## src/rtl/arr_stim_pkg.sv

```systemverilog
// Shared types and constants for the arr_stim stimulus generator.
package arr_stim_pkg;

  typedef enum logic [1:0] {
    StIdle,
    StRun,
    StDone
  } state_e;

  localparam logic [31:0] Poly        = 32'h8020_0003;
  localparam logic [31:0] DefaultSeed = 32'h0000_0001;
  localparam int unsigned DefaultCntW = 16;

  // Right-shift Galois step.
  function automatic logic [31:0] lfsr_next(input logic [31:0] s);
    return (s >> 1) ^ (s[0] ? Poly : 32'h0);
  endfunction

endpackage

```

## src/rtl/arr_stim_if.sv

```systemverilog
// Control and vector-pair handshake bundle between arr_stim (master) and its consumer (slave).
interface arr_stim_if #(
  parameter int unsigned LENGTH = 8,
  parameter int unsigned CNT_W  = arr_stim_pkg::DefaultCntW
);
  logic              start;
  logic [CNT_W-1:0]  count;
  logic [CNT_W-1:0]  inject;
  logic              ready;
  logic              valid;
  logic [LENGTH-1:0] sig0;
  logic [LENGTH-1:0] sig1;
  logic              busy;
  logic              done;
  logic [CNT_W-1:0]  sent;

  modport master (
    input  start, count, inject, ready,
    output valid, sig0, sig1, busy, done, sent
  );

  modport slave (
    output start, count, inject, ready,
    input  valid, sig0, sig1, busy, done, sent
  );
endinterface

```

## src/rtl/arr_stim_lfsr.sv

```systemverilog
// 32-bit Galois LFSR register; load takes priority over advance.
module arr_stim_lfsr
  import arr_stim_pkg::*;
(
  input  logic        clk_i,
  input  logic        load_i,
  input  logic [31:0] value_i,
  input  logic        advance_i,
  output logic [31:0] state_o
);

  logic [31:0] state_q, state_d;

  always_comb begin
    state_d = state_q;
    if (load_i) begin
      state_d = value_i;
    end else if (advance_i) begin
      state_d = lfsr_next(state_q);
    end
  end

  always_ff @(posedge clk_i) begin
    state_q <= state_d;
  end

  assign state_o = state_q;

endmodule

```

## src/rtl/arr_stim.sv

```systemverilog
// Burst stimulus generator for the arr checker, with optional single-vector corruption.
// Optional ARR_STIM_BUBBLE_EN: one idle cycle after accepting a vector whose lfsr[31] was set.
module arr_stim
  import arr_stim_pkg::*;
#(
  parameter int unsigned LENGTH = 8,
  parameter logic [31:0] SEED   = DefaultSeed,
  parameter int unsigned CNT_W  = DefaultCntW
) (
  input logic        arr_stim_clk_ip,
  input logic        arr_stim_rst_ip,
  arr_stim_if.master bus
);

  localparam logic [31:0] SeedEff = (SEED == 32'h0) ? 32'h1 : SEED;

  state_e             state_q, state_d;
  logic [CNT_W-1:0]   count_q, count_d;
  logic [CNT_W-1:0]   inject_q, inject_d;
  logic [CNT_W-1:0]   sent_q, sent_d;
  logic [31:0]        lfsr_q;
  logic               lfsr_load, lfsr_adv;
  logic               valid, busy, done, corrupt;
  logic [LENGTH-1:0]  sig0;
`ifdef ARR_STIM_BUBBLE_EN
  logic               bubble_q, bubble_d;
`endif

  arr_stim_lfsr u_lfsr (
    .clk_i    (arr_stim_clk_ip),
    .load_i   (arr_stim_rst_ip | lfsr_load),
    .value_i  (SeedEff),
    .advance_i(lfsr_adv),
    .state_o  (lfsr_q)
  );

  always_comb begin
    state_d   = state_q;
    count_d   = count_q;
    inject_d  = inject_q;
    sent_d    = sent_q;
    lfsr_load = 1'b0;
    lfsr_adv  = 1'b0;
    valid     = 1'b0;
    busy      = 1'b0;
    done      = 1'b0;
`ifdef ARR_STIM_BUBBLE_EN
    bubble_d  = 1'b0;
`endif
    unique case (state_q)
      StIdle: begin
        if (bus.start) begin
          count_d   = bus.count;
          inject_d  = bus.inject;
          sent_d    = '0;
          lfsr_load = 1'b1;
          state_d   = (bus.count == '0) ? StDone : StRun;
        end
      end
      StRun: begin
        busy = 1'b1;
`ifdef ARR_STIM_BUBBLE_EN
        valid = ~bubble_q;
`else
        valid = 1'b1;
`endif
        if (valid && bus.ready) begin
          sent_d   = sent_q + CNT_W'(1);
          lfsr_adv = 1'b1;
`ifdef ARR_STIM_BUBBLE_EN
          bubble_d = lfsr_q[31];
`endif
          if (sent_d == count_q) state_d = StDone;
        end
      end
      StDone: begin
        done    = 1'b1;
        state_d = StIdle;
      end
      default: state_d = StIdle;
    endcase
  end

  always_ff @(posedge arr_stim_clk_ip) begin
    if (arr_stim_rst_ip) begin
      state_q  <= StIdle;
      count_q  <= '0;
      inject_q <= '0;
      sent_q   <= '0;
`ifdef ARR_STIM_BUBBLE_EN
      bubble_q <= 1'b0;
`endif
    end else begin
      state_q  <= state_d;
      count_q  <= count_d;
      inject_q <= inject_d;
      sent_q   <= sent_d;
`ifdef ARR_STIM_BUBBLE_EN
      bubble_q <= bubble_d;
`endif
    end
  end

  // sig0 is the 32-bit LFSR value tiled across the vector width.
  always_comb begin
    sig0 = '0;
    if (valid) begin
      for (int unsigned i = 0; i < LENGTH; i++) sig0[i] = lfsr_q[i % 32];
    end
  end

  assign corrupt = valid && ((sent_q + CNT_W'(1)) == inject_q);

  assign bus.valid = valid;
  assign bus.sig0  = sig0;
  assign bus.sig1  = sig0 ^ LENGTH'(corrupt);
  assign bus.busy  = busy;
  assign bus.done  = done;
  assign bus.sent  = sent_q;

  logic unused_lfsr;
  assign unused_lfsr = ^lfsr_q;

endmodule

```

## src/flat_wrapper.sv

```systemverilog
// flat-port wrapper written by rule: the top's interface ports become plain ports
module arr_stim_flat import arr_stim_pkg::*;
#(
  parameter int unsigned LENGTH = 8,
  parameter logic [31:0] SEED   = DefaultSeed,
  parameter int unsigned CNT_W  = DefaultCntW
)
  (arr_stim_clk_ip, arr_stim_rst_ip, bus_start, bus_count, bus_inject, bus_ready, bus_valid, bus_sig0, bus_sig1, bus_busy, bus_done, bus_sent);
  arr_stim_if #(.LENGTH(LENGTH), .CNT_W(CNT_W)) bus_i ();
  input logic arr_stim_clk_ip;
  input logic arr_stim_rst_ip;
  input wire logic [$bits(bus_i.start)-1:0] bus_start;
  input wire logic [$bits(bus_i.count)-1:0] bus_count;
  input wire logic [$bits(bus_i.inject)-1:0] bus_inject;
  input wire logic [$bits(bus_i.ready)-1:0] bus_ready;
  output wire logic [$bits(bus_i.valid)-1:0] bus_valid;
  output wire logic [$bits(bus_i.sig0)-1:0] bus_sig0;
  output wire logic [$bits(bus_i.sig1)-1:0] bus_sig1;
  output wire logic [$bits(bus_i.busy)-1:0] bus_busy;
  output wire logic [$bits(bus_i.done)-1:0] bus_done;
  output wire logic [$bits(bus_i.sent)-1:0] bus_sent;
  assign bus_i.start = bus_start;
  assign bus_i.count = bus_count;
  assign bus_i.inject = bus_inject;
  assign bus_i.ready = bus_ready;
  assign bus_valid = bus_i.valid;
  assign bus_sig0 = bus_i.sig0;
  assign bus_sig1 = bus_i.sig1;
  assign bus_busy = bus_i.busy;
  assign bus_done = bus_i.done;
  assign bus_sent = bus_i.sent;
  arr_stim #(.LENGTH(LENGTH), .SEED(SEED), .CNT_W(CNT_W)) u_core (.arr_stim_clk_ip(arr_stim_clk_ip), .arr_stim_rst_ip(arr_stim_rst_ip), .bus(bus_i));
endmodule
```

## config.mk

```make
export PLATFORM = ihp-sg13g2
export DESIGN_NAME = arr_stim_flat
export DESIGN_NICKNAME = d
export VERILOG_FILES = /design/src/rtl/arr_stim_pkg.sv /design/src/rtl/arr_stim_if.sv /design/src/rtl/arr_stim_lfsr.sv /design/src/rtl/arr_stim.sv /design/src/flat_wrapper.sv
export SDC_FILE = /design/constraint.sdc
export NUM_CORES = 1
export LEC_CHECK = 0
export BUFFER_PORTS_ARGS = -buffer_cell sg13g2_buf_4
export CAP_MARGIN = 20
export CORE_AREA = 25 25 180 183
export DETAILED_ROUTE_END_ITERATION = 6
export DIE_AREA = 0 0 205 208
export GPL_ROUTABILITY_DRIVEN = 0
export PLACE_DENSITY = 0.61
export SYNTH_ARGS = -nofsm -noshare
export SYNTH_HDL_FRONTEND = slang
export SYNTH_SLANG_ARGS = --single-unit
```

## constraint.sdc

```tcl
create_clock -name arr_stim_clk_ip -period 3.86 [get_ports arr_stim_clk_ip]
set_clock_uncertainty 0.05 [all_clocks]
set_input_delay 0.386 -clock arr_stim_clk_ip [delete_from_list [all_inputs] [get_ports arr_stim_clk_ip]]
set_output_delay 0.386 -clock arr_stim_clk_ip [all_outputs]
set_load 0.02 [all_outputs]
```

After elaboration in Yosys (flattened, before gate mapping)
Cells that the tools add are included.

Register bits: 82. Input port bits: 36. Output and inout port bits: 35. Word-level logic and storage cells: 39.

Add/subtract/negate cells: 1. Equal/unequal tests: 7. Mux-type cells: 16. Bitwise operators: 3. Reductions and logical operators: 7.

Operator list (number): $eq A16 B16 Y1 (2); $mux W16 (2); $mux W32 (1); $pmux W16 S2 (1); $xor A31 B32 Y32 (1); $add A16 B1 Y16 const B (1); $logic_not A16 Y1 (1); $mux W2 (4); $mux W8 (1); $xor A8 B1 Y8 (1); $mux W1 (6); $reduce_and A3 Y1 (2); $ne A2 B2 Y1 const B (2); $pmux W2 S2 (1); $eq A2 B1 Y1 const B (1); $eq A2 B2 Y1 const B (1); $logic_not A2 Y1 (1); $ne A2 B1 Y1 const B (1); $reduce_and A2 Y1 (1); $reduce_bool A2 Y1 (1); $logic_and A1 B1 Y1 (1); $or A1 B1 Y1 (1).

Depth between registers and ports, before layout
Gate-level depths: netlist of run 1.

Depth in word-level cells: 5. Gate-level depth with buffers: 10. Gate-level depth less buffers: 7.

Hierarchy
A second synthesis of run 1 with hierarchy kept.

Cells, all modules: 600. Area total of the unflattened synthesis: 9133.2 um2.

Modules (own cells, without submodules): arr_stim (times used 1, cells an instance 425, area an instance 5987.1 um2); arr_stim_lfsr (times used 1, cells an instance 175, area an instance 3146.2 um2).

Least setup slack after synthesis of run 1
OpenSTA, ideal clock, no wires.

Kind: register to output. Start: register u_core.sent_q[1], in the netlist u_core.bus.sent[1]. End: output bus_sig1[0]. Arrival time: 1468 ps. Required time: 3424 ps. Slack: 1956 ps. Stages on the path, launching flop included: 10. Buffers on the path: 2. Path through: dfrbpq_1 -> buf_16 -> nand3_1 -> buf_4 -> nor3_2 -> a221oi_1 -> nor4_2 -> nand4_1 -> nor4_2 -> mux2_1.

Longest elaborated chain between the ends: 4.

RTL lines: start: declaration (line arr_stim.sv:20) `logic [CNT_W-1:0] sent_q, sent_d;`; start signal: assignment (line arr_stim.sv:97) `sent_q <= sent_d;`; $add A16 B1 Y16 (line arr_stim.sv:112) `assign corrupt = valid && ((sent_q + CNT_W'(1)) == inject_q);`; $eq A16 B16 Y1 (line arr_stim.sv:112); $logic_and A1 B1 Y1 (line arr_stim.sv:112); $xor A8 B1 Y8 (line arr_stim.sv:116) `assign bus.sig1 = sig0 ^ LENGTH'(corrupt);`; end: declaration (line flat_wrapper.sv:18) `output wire logic [$bits(bus_i.sig1)-1:0] bus_sig1;`.

No other way between the ends.

Worst setup path in the final report of run 1
Start: register u_core.sent_q[3], in the netlist u_core.bus.sent[3]. End: output bus_sig1[0].

The elaborated chain is that of the path after synthesis.

==> results of run 1 <==
-- area by class of cell --
class                      count  area, um2
multi-input combinational    464       4380
clock inverter                14       76.2
timing repair buffer         125       1420
sequential                    82       4020
clock buffer                  17        749
inverter                      12       65.3
fill                        1450      12700
tie                           82        595
-- per-stage QoR --
stage	cell area, um2	hold slack, ns	setup WS (ns)	total power [W]	cells
floorplan	9800	0.223	1.96	0.00129	704
global placement	10500	0.230	1.54	0.00134	765
detailed placement	10500	0.232	1.45	0.00134	765
CTS	11300	0.184	1.13	0.00227	796
global route	11300	0.185	0.916	0.00232	796
finish	11300	0.201	1.12	0.00226	796
-- layout by cell type (no fill, tap or decap), types with 11 or more instances in the layout --
cell type	instances
buf_4	70
a21oi_1	87
xnor2_1	20
nor3_1	14
o21ai_1	27
nor2b_1	21
buf_16	16
inv_1	26
nand4_1	15
and2_1	14
nand2b_1	14
nor4_1	11
nand3_1	16
nor2_1	33
tiehi	82
dfrbpq_1	82
nand2_1	133
buf_1	55
-- worst paths after layout --
path,from,to,slack [ns],depth (start not counted)
worst min-delay path,arr_stim_rst_ip,u_core.state_q[0],0.20,2
worst max-delay path,u_core.bus.sent[3],bus_sig1[0],1.12,9
worst min register to register,u_core.u_lfsr.state_o[26],u_core.u_lfsr.state_o[25],0.24,2
worst max register to register,u_core.bus.sent[2],u_core.state_q[1],1.67,9
-- logic make-up after synthesis --
group | Yosys count
multiplexers | 6
AND/OR/NAND/NOR | 305
XOR/XNOR | 24
buffers and inverters | 76
other | 1
AO/OA/AOI/OAI | 129
flip-flops | 82
-- layer usage --
layer	global-route usage	vias up	share of wire	wire (um)
Metal4	0.00168	2	0.029	570
Metal1	-	2424	-	-
Metal2	0.143	2067	0.48	9270
Metal3	0.109	100	0.49	9530
Metal5	0	-	0.00046	9
-- critical path: cells and delay by family, from the launching register on --
family	cells	cell delay [ns]
simple gates	5	1.19
mux	1	0.20
flops	1	0.23
compound gates	1	0.12
buf+inv	2	0.27
-- power by group through the flow --
stage	Sequential (W)	Clock [W]	Combinational [W]
detailed placement	0.00120	0	0.000142
global route	0.00119	0.000972	0.000161
CTS	0.00119	0.000937	0.000143
global placement	0.00120	0	0.000141
floorplan	0.00120	0	0.0000925
finish	0.00119	0.000921	0.000143
-- state kept, by name, indices dropped and copies added, names as in the netlist --
name                   cells
u_core.bus.sent           16
u_core.inject_q           16
u_core.u_lfsr.state_o     32
u_core.state_q             2
u_core.count_q            16
==> results.txt, run 1 <==
Synth area leader - dfrbpq_1
required time worst endpoint - 3.42 ns
XOR/XNOR Fraction of Synth Area - 0.0378
critical path type - reg2out
ANT cells - 0
syn avg cell area - 14.8 um2
total global-route track usage - 0.0625
largest family of logic cells by synthesized area - simple AND/OR/NAND/NOR gates
IO Port Bufs - 70
dominant synthesized flop cell - dfrbpq_1
die area - 0.0426 mm2
post-synth top area share - 0.436
DIE HEIGHT - 208 um
sequential power share - 0.528
iteration-0 DRC count of the detailed router - 202
Final ANT Viol Nets - 0
Worst EP arrival - 2.31 ns
most frequent cells after synthesis - nand2_1, a21oi_1, dfrbpq_1, buf_1, nor2_1
Hold WC Path Type - in2reg
final setup fails - 0
RSZ-0062 raised after global routing - false
fin. max-slew vios - 0
failing checks - fanout limit
first-pass GRT wire length - 30700 um
post-CTS setup buffer count - 0
drt via density - 5.77
Post-Route Utilization - 0.472
status - finished, violations left
Nets - 820
total internal power - 0.00187 W
Synth Register Bits - 82
CP max FO - 7
Final Hold Viols - 0
Post-Route WL - 19400 um
largest net degree at the start of global routing - 17
sequential fraction of the synthesis area - 0.436
chip width - 205 um
# rows - 41
most common cell in the synthesized netlist - nand2_1
Leak Pwr - 845 nW
post-synthesis cell area - 0.00921 mm2
clock group share of total power - 0.409
H-tree depth - 4
DR pass1 iterations - 4
simple-gate share of the synthesized area - 0.294
Pwr Density - 200 mW/mm2
Area Overhead vs Synth - 22.7%
Critical Path Max Stage Delay - 0.42 ns
Longest Clk Path Bufs - 2
Hold Buf Count CTS - 0
setup TNS - 0 ns
mux contribution to synthesized area - 0.0118
count of cell types in the netlist - 35
total vias in the final route - 4593
max frequency - 365 MHz
# IOs - 71
Starting Density - 0.385
n_taps - 0
HPWL Detailed - 15600 um
Post-route DRC - 0
Syn Inst Count - 623
WL/cell - 24.3 um
clock slew at reported path FFs - 0.03 ns
compound-cell area share of the yosys netlist - 0.132
clock latency at the later pin of the worst-skew pair - 0.30 ns
crit path max-delay cell type - nand4_1
Final min period - 2.74 ns
max_slew headroom - 0.782
CTS tree - built
CORE AREA - 0.0240 mm2
CTS root buffer - buf_8
Startpoint Class - register
vias in the first global route - 4739
Slew @ Worst Pin - 0.547 ns
GRT overflow - 0
critical path, cell by cell - buf_1, nand4_1, nor2_2, a22oi_1, nor4_2, nand4_1, nor4_2, mux2_1, buf_4
Clock Sink Count - 82
switching component of the power - 0.000387 W
number of synthesis warnings - 1
combinational share of power - 0.063
Tcrit/Tclk final - 0.711
Max Cap Viol - 0
sw frac - 0.172
max-fanout violation count - 1
share of cells above drive strength 1 - 0.128
initial antenna violation count - 0
crit path capture type - output pin
TritonCTS Buffers - 17
synth top area cells - dfrbpq_1, nand2_1, a21oi_1
Resized Gates After CTS - 0
maximum vdd drop - 0.00495 V
No activity file was read; power rests on OpenSTA's default activity.
==> run 2, diff against run 1 <==
--- a/config.mk
+++ b/config.mk
@@ -5,13 +5,14 @@
 export SDC_FILE = /design/constraint.sdc
 export NUM_CORES = 1
 export LEC_CHECK = 0
+export ABC_AREA = 1
 export BUFFER_PORTS_ARGS = -buffer_cell sg13g2_buf_4
 export CAP_MARGIN = 20
-export CORE_AREA = 25 25 180 183
+export CORE_AREA = 25 25 167 170
 export DETAILED_ROUTE_END_ITERATION = 6
-export DIE_AREA = 0 0 205 208
+export DIE_AREA = 0 0 192 195
 export GPL_ROUTABILITY_DRIVEN = 0
-export PLACE_DENSITY = 0.61
+export PLACE_DENSITY = 0.65
 export SYNTH_ARGS = -nofsm -noshare
 export SYNTH_HDL_FRONTEND = slang
 export SYNTH_SLANG_ARGS = --single-unit
==> constraint.sdc (replaced) <==
create_clock -name arr_stim_clk_ip -period 2.3 [get_ports arr_stim_clk_ip]
set_clock_uncertainty 0.05 [all_clocks]
set_input_delay 0.23 -clock arr_stim_clk_ip [delete_from_list [all_inputs] [get_ports arr_stim_clk_ip]]
set_output_delay 0.23 -clock arr_stim_clk_ip [all_outputs]
set_load 0.02 [all_outputs]
==> run 2 against run 1 <==
The run ends with fanout limit, setup timing unresolved. Global-route usage shrank 0.74 points. Critical path depth grew 6. Combinational power grew 110%. Die area shrank 12%. Total power grew 73%. Final cell count shrank 9.9%. Sequential share of layout area grew 3.4 points. First-iteration DRC count grew 12%. Critical path type unchanged. Largest power group unchanged.
==> results.txt, run 2 <==
clock latency at the later pin of the worst-skew pair - 0.29 ns (about the same)
initial antenna violation count - 0 (unchanged)
DR pass1 iterations - 4 (unchanged)
ANT cells - 0 (unchanged)
Longest Clk Path Bufs - 2 (unchanged)
CTS tree - built
Startpoint Class - register
CORE AREA - 0.0197 mm2 (-18%)
largest net degree at the start of global routing - 17 (unchanged)
hold path cells - 3 (+1)
Post-route DRC - 0 (unchanged)
Max Cap Viol - 0 (unchanged)
Final min period - 2.39 ns
Starting Density - 0.390 (+0.00540)
fillers - 1172 (-19%)
Final ANT Viol Nets - 0 (unchanged)
number of synthesis warnings - 1 (unchanged)
DIE HEIGHT - 195 um (-6.3%)
switching component of the power - 0.000678 W (+75%)
WL/cell - 21.0 um (-14%)
IO Port Bufs - 70 (unchanged)
most frequent cells after synthesis - dfrbpq_1, inv_1, a21oi_1, o21ai_1, nand2_1
n_taps - 0 (unchanged)
maximum vdd drop - 0.00412 V (-17%)
worst hold start - bus_count[7]
most frequent cells in the layout - inv_1, tiehi, dfrbpq_1
Leak Pwr - 645 nW (-24%)
drt via density - 5.13 (-11%)
r2r endpoint - u_core.state_q[0]
Metal2 wire length - 8090 um (-13%)
Synth Register Bits - 82 (unchanged)
Hold WC Path Type - in2reg
total global-route track usage - 0.0552 (-0.00738)
multi-input logic area - 0.00301 mm2 (-31%)
required time worst endpoint - 2.02 ns (-1.40 ns)
iteration-0 DRC count of the detailed router - 227 (+12%)
share of cells above drive strength 1 - 0.174 (+0.0462)
Critical Path Max Stage Delay - 0.25 ns (-0.17 ns)
failing checks - fanout limit, setup timing
Area Overhead vs Synth - 34.2%
count of cell types in the netlist - 25 (-29%)
placed insts - 668 (-13%)
Post-DP Area - 0.00926 mm2 (-12%)
GRT overflow - 0 (unchanged)
max-fanout violation count - 1 (unchanged)
final setup fails - 1 (+1)
critical path type - reg2out
# IOs - 71 (unchanged)
critical path, cell by cell - nand4_1, nand2_1, nand2_2, xnor2_1, nor2_2, and2_1, nand3_1, nor2_1, nand2_1, nor2_2, nand3_1, nor2_1, nand3_1, xnor2_1, buf_4
HPWL Detailed - 12000 um (-23%)
Pwr Density - 377 mW/mm2 (+89%)
Final Hold Viols - 0 (unchanged)
fin. max-slew vios - 0 (unchanged)
crit path max-delay cell type - nand4_1
post-synthesis cell area - 0.00770 mm2 (-16%)
total vias in the final route - 3681 (-20%)
register area - 0.00402 mm2 (+0.14%)
Syn Inst Count - 517 (-17%)
# rows - 37 (-9.8%)
Slew @ Worst Pin - 0.248 ns (-0.299 ns)
Clock Sink Count - 82 (unchanged)
Hold Crit Endpoint - u_core.count_q[7]
combinational share of power - 0.078 (+0.015)
RSZ-0062 raised after global routing - true
Post-Route WL - 15100 um (-22%)
sw frac - 0.174 (+0.00254)
max_slew headroom - 0.901 (+0.119)
CTS root buffer - buf_8
Worst EP arrival - 2.11 ns (-0.20 ns)
status - finished, violations left
first-pass GRT wire length - 23700 um (-23%)
sequential fraction of the synthesis area - 0.522 (+0.0859)
Worst R2R Setup Slack - 0.30 ns (-1.37 ns)
sequential power share - 0.530 (+0.002)
max reg flops - 32 (unchanged)
H-tree depth - 4 (unchanged)
Post-Layout Cell Count - 717 (-9.9%)
Synth area leader - dfrbpq_1
Worst Reg2Reg Path Length in Cells - 14 (+5)
final instance area - 0.0103 mm2 (-8.6%)
chip width - 192 um (-6.3%)
max frequency - 418 MHz
Crit path top cell by count - nand3_1
worst setup margin - -0.0948 ns (-1.21 ns)
synth top area cells - dfrbpq_1, a21oi_1, o21ai_1
TritonCTS Buffers - 17 (unchanged)
crit path capture type - output pin
Metal4 wire length - 396 um (-31%)
CP max FO - 4 (-3)
dominant synthesized flop cell - dfrbpq_1
worst r2r src - u_core.bus.sent[0]
die area - 0.0374 mm2 (-12%)
syn avg cell area - 14.9 um2 (+0.68%)
clock slew at reported path FFs - 0.03 ns (about the same)
most common cell after layout, fill and taps aside - inv_1
Nets - 741 (-9.6%)
total internal power - 0.00321 W (+72%)
post-synth top area share - 0.522 (+0.0859)
vias in the first global route - 3810 (-20%)
Tcrit/Tclk final - 1.04
DR WL Metal3 - 6600 um (-31%)
clock group share of total power - 0.392 (-0.017)
-- run 2: cell count changes in the layout (fill, tap and decap cells not counted), sizes merged, moves of 13 or more --
cell,change
a21oi,-20
and2,-13
inv,+71
nand2,-76
nor2b,-18
nor4,-15
o21ai,+37
-- run 2: metal layers --
layer / part of all wire / GRT usage
Metal2: 0.54 / 0.134
Metal3: 0.44 / 0.0902
Metal4: 0.026 / 0.000817
Metal5: 0 / 0
-- run 2: layout make-up --
| class | count | area share |
|---|---|---|
| clock inverter | 14 | 0.00738 |
| sequential | 82 | 0.390 |
| inverter | 83 | 0.0445 |
| clock buffer | 17 | 0.0726 |
| timing repair buffer | 122 | 0.137 |
| tie | 82 | 0.0576 |
| multi-input combinational | 317 | 0.291 |
-- run 2: worst max-delay path by stage --
stage / start / endpoint
6_report: u_core.bus.sent[3] / bus_sig1[0]
5_1_grt: u_core.bus.sent[0] / bus_sig1[0]
4_1_cts: u_core.bus.sent[0] / bus_sig1[0]
3_5_place_dp: u_core.bus.sent[1] / bus_sig1[0]
3_3_place_gp: u_core.bus.sent[1] / bus_sig1[0]
2_1_floorplan: u_core.bus.sent[0] / bus_sig1[0]
-- run 2: cell families (layout without fill, tap and decap cells) --
family | Yosys count | count (layout) | synth area share
other | 1 | 82 | 0.000943
XOR/XNOR | 30 | 30 | 0.0566
buffers and inverters | 117 | 236 | 0.0962
AND/OR/NAND/NOR | 142 | 142 | 0.149
flip-flops | 82 | 82 | 0.522
AO/OA/AOI/OAI | 145 | 145 | 0.175
-- run 2: through the flow --
| stage | TNS, ns | hold WS (ns) | util | total power (W) | setup slack [ns] |
|---|---|---|---|---|---|
| floorplan | 0 | 0.218 | - | 0.00226 | 0.307 |
| global placement | 0 | 0.230 | 0.469 | 0.00236 | 0.191 |
| detailed placement | 0 | 0.234 | 0.469 | 0.00237 | 0.0698 |
| CTS | -0.0964 | 0.0391 | 0.516 | 0.00392 | -0.0964 |
| global route | -0.284 | 0.0306 | 0.523 | 0.00404 | -0.284 |
| finish | -0.0948 | 0.0634 | 0.523 | 0.00389 | -0.0948 |
-- run 2: worst max-delay path, delay by kind of cell (launching register included) --
family	cells	cell delay (ns)
simple gates	12	1.22
buf+inv	1	0.13
xor+xnor	2	0.23
flops	1	0.23
-- run 2: what timing repair did --
action / in CTS / in global routing
pin swaps: 7 / 18
endpoints found under the hold margin: 0 / 0
gates resized for setup: 11 / 18
setup buffers: 6 / 12
hold buffers: 0 / 0
setup endpoints to repair: 1 / 1
-- run 2: power by group through the flow --
stage / logic, W / registers (W) / clock network, W
CTS: 0.000299 / 0.00206 / 0.00156
floorplan: 0.000191 / 0.00207 / 0
finish: 0.000305 / 0.00206 / 0.00153
detailed placement: 0.000294 / 0.00208 / 0
global route: 0.000348 / 0.00207 / 0.00162
global placement: 0.000288 / 0.00208 / 0
==> run 3, diff against run 2 <==
--- a/config.mk
+++ b/config.mk
@@ -12,6 +12,7 @@
 export DETAILED_ROUTE_END_ITERATION = 6
 export DIE_AREA = 0 0 192 195
 export GPL_ROUTABILITY_DRIVEN = 0
+export GPL_TIMING_DRIVEN = 0
 export PLACE_DENSITY = 0.65
 export SYNTH_ARGS = -nofsm -noshare
 export SYNTH_HDL_FRONTEND = slang
==> run 3 against run 2 <==
The flow still finishes with violations (fanout limit, setup timing). Sequential cell count unchanged. Fmax shrank 0.61%. Worst hold slack gained 0.011 ns. Register-to-register slack lost 0.09 ns. Critical endpoint unchanged. Count of clock-buffer cells in the layout unchanged. Final cell count is 5.7% higher. Largest cell class unchanged. Die area did not move. Critical path depth down 1. First-iteration DRC count down 6.2%.
==> results.txt, run 3 (synthesis results as in run 2) <==
Hold WC Path Type - in2reg
DIE HEIGHT - 195 um (unchanged)
Placement Setup Slack - -0.0226 ns (-0.0924 ns)
H-tree depth - 4 (unchanged)
Tcrit/Tclk final - 1.05 (+0.00640)
hold path cells - 3 (unchanged)
Leak Pwr - 632 nW (-1.9%)
Post-Route Utilization - 0.539 (+0.0161)
Final Hold Viols - 0 (unchanged)
Worst R2R Setup Slack - 0.21 ns (-0.09 ns)
max_slew headroom - 0.856 (-0.0454)
total global-route track usage - 0.0618 (+0.00662)
clock slew at reported path FFs - 0.03 ns (about the same)
fin. max-slew vios - 0 (unchanged)
CP bufs+invs - 3 (+2)
maximum vdd drop - 0.0140 V (+240%)
crit path capture type - output pin
vias in the first global route - 3948 (+3.6%)
HPWL Detailed - 13400 um (+12%)
total vias in the final route - 3901 (+6.0%)
Pwr Density - 369 mW/mm2 (-2.1%)
drt via density - 5.15 (+0.24%)
hold_ws - 0.0747 ns (+0.0113 ns)
crit path max-delay cell type - dfrbpq_2
max-fanout violation count - 1 (unchanged)
Longest Clk Path Bufs - 2 (unchanged)
ANT cells - 0 (unchanged)
Area Overhead vs Synth - 38.3%
Hold Buf Count CTS - 0 (unchanged)
most common cell after layout, fill and taps aside - inv_1
worst r2r src - u_core.bus.sent[1]
sw frac - 0.179 (+0.00500)
CTS tree - built
Critical Path Max Stage Delay - 0.22 ns (-0.03 ns)
Max Cap Viol - 0 (unchanged)
worst setup margin - -0.110 ns (-0.0147 ns)
# rows - 37 (unchanged)
CTS root buffer - buf_8
DR pass1 iterations - 4 (unchanged)
# IOs - 71 (unchanged)
critical path type - reg2out
most frequent cells in the layout - inv_1, buf_1, tiehi
required time worst endpoint - 2.02 ns (about the same)
Tot Pwr - 0.00393 W (+0.90%)
Worst EP arrival - 2.13 ns (+0.02 ns)
switching component of the power - 0.000704 W (+3.8%)
Final ANT Viol Nets - 0 (unchanged)
IO Port Bufs - 70 (unchanged)
Nets - 782 (+5.5%)
first-pass GRT wire length - 25900 um (+9.5%)
initial antenna violation count - 0 (unchanged)
fillers - 1130 (-3.6%)
total internal power - 0.00322 W (+0.29%)
Clock Sink Count - 82 (unchanged)
Slew @ Worst Pin - 0.362 ns (+0.114 ns)
sequential power share - 0.525 (-0.005)
combinational share of power - 0.084 (+0.006)
Post-Route WL - 17100 um (+13%)
critical path, cell by cell - nand3_1, nor3_2, nand4_1, buf_2, nor3_2, buf_2, nand4_1, nand2_1, nand2_2, xnor2_1, nor2_1, nand3_1, xnor2_1, buf_4
TritonCTS Buffers - 17 (unchanged)
r2r endpoint - u_core.state_q[1]
max reg flops - 32 (unchanged)
worst hold start - bus_count[10]
clock latency at the later pin of the worst-skew pair - 0.30 ns (about the same)
failing checks - fanout limit, setup timing
Post-route DRC - 0 (unchanged)
n_taps - 0 (unchanged)
clock group share of total power - 0.391 (about the same)
CORE AREA - 0.0197 mm2 (unchanged)
largest net degree at the start of global routing - 17 (unchanged)
CP max FO - 5 (+1)
final setup fails - 1 (unchanged)
status - finished, violations left
die area - 0.0374 mm2 (unchanged)
family with the most delay on the worst path - simple AND/OR/NAND/NOR gates
Starting Density - 0.390 (unchanged)
Final min period - 2.41 ns (+0.0147 ns)
WL/cell - 22.5 um (+7.0%)
max frequency - 415 MHz (-0.61%)
Startpoint Class - register
share of cells above drive strength 1 - 0.174 (-0.000195)
Worst Reg2Reg Path Length in Cells - 18 (+4)
GRT overflow - 0 (unchanged)
iteration-0 DRC count of the detailed router - 213 (-6.2%)
Hold Crit Endpoint - u_core.count_q[10]
chip width - 192 um (unchanged)
RSZ-0062 raised after global routing - true
==> run 3: cell types whose count changed in the layout (fill, tap and decap cells not counted) <==
cell	before	now
buf_1	48	84
buf_2	3	8
nor2_1	42	39
nor2_2	2	5
inv_1	93	95
inv_2	4	2
nand2_1	37	36
nand2_2	20	21
==> run 3: power groups by stage <==
stage / clock network, W / registers, W / logic (W)
after floorplan: 0 / 0.00207 / 0.000191
after global placement: 0 / 0.00208 / 0.000297
after detailed placement: 0 / 0.00208 / 0.000322
after CTS: 0.00156 / 0.00206 / 0.000328
after global routing: 0.00163 / 0.00207 / 0.000371
final: 0.00154 / 0.00206 / 0.000329
==> run 3: how the worst max path moves through the flow <==
| stage | from | end | slack [ns] | cells after the start |
|---|---|---|---|---|
| after floorplan | u_core.bus.sent[0] | bus_sig1[0] | 0.31 | 13 |
| after global placement | u_core.bus.sent[0] | bus_sig1[0] | 0.02 | 14 |
| after detailed placement | u_core.bus.sent[0] | bus_sig1[0] | -0.02 | 14 |
| after CTS | u_core.bus.sent[0] | bus_sig1[0] | -0.19 | 14 |
| after global routing | u_core.bus.sent[4] | bus_sig1[0] | -0.32 | 14 |
| final | u_core.bus.sent[2] | bus_sig1[0] | -0.11 | 14 |
==> run 3: what timing repair did <==
action	CTS	global route
setup buffers	23	21
pin swaps	11	18
setup endpoints to repair	1	4
gates resized for setup	10	25
hold endpoints to repair	0	0
==> run 3: final cells by class <==
| type | instances | area [um2] | share of cell area |
|---|---|---|---|
| multi-input cells | 317 | 3020 | 0.284 |
| plain buffers | 33 | 243 | 0.0228 |
| inverters | 83 | 455 | 0.0428 |
| clock inverters | 14 | 76.2 | 0.00716 |
| clock buffers | 17 | 749 | 0.0704 |
| flip-flops and latches | 82 | 4020 | 0.378 |
| repair buffers | 130 | 1480 | 0.139 |
| tie cells | 82 | 595 | 0.0559 |
==> run 3: worst register-to-register path, stage by stage (launching register included) <==
cell	delay [ns]
dfrbpq_2	0.20
buf_2	0.08
nand2_2	0.08
nor3_2	0.13
nand3_1	0.14
buf_1	0.11
xnor2_1	0.12
buf_1	0.11
buf_1	0.10
xnor2_1	0.10
nand2_1	0.06
nor2_1	0.07
nand3_1	0.08
nor2_1	0.08
nand3_1	0.08
nor2b_1	0.07
nand3_1	0.15
buf_1	0.11
a21oi_1	0.06
==> run 3: stage by stage <==
| step | cell area (um2) | std cells | TNS [ns] |
|---|---|---|---|
| CTS | 10500 | 746 | -0.408 |
| detailed placement | 9470 | 692 | -0.0226 |
| floorplan | 8280 | 598 | 0 |
| global placement | 9300 | 668 | 0 |
| finish | 10600 | 758 | -0.110 |
| global route | 10600 | 758 | -0.318 |
==> run 3: routing by layer <==
| layer | vias to the layer above | GRT usage | wire length, um |
|---|---|---|---|
| Metal5 | - | 0 | 0 |
| Metal4 | 0 | 0 | 731 |
| Metal3 | 90 | 0.0967 | 7230 |
| Metal2 | 1685 | 0.156 | 9110 |
| Metal1 | 2126 | - | - |
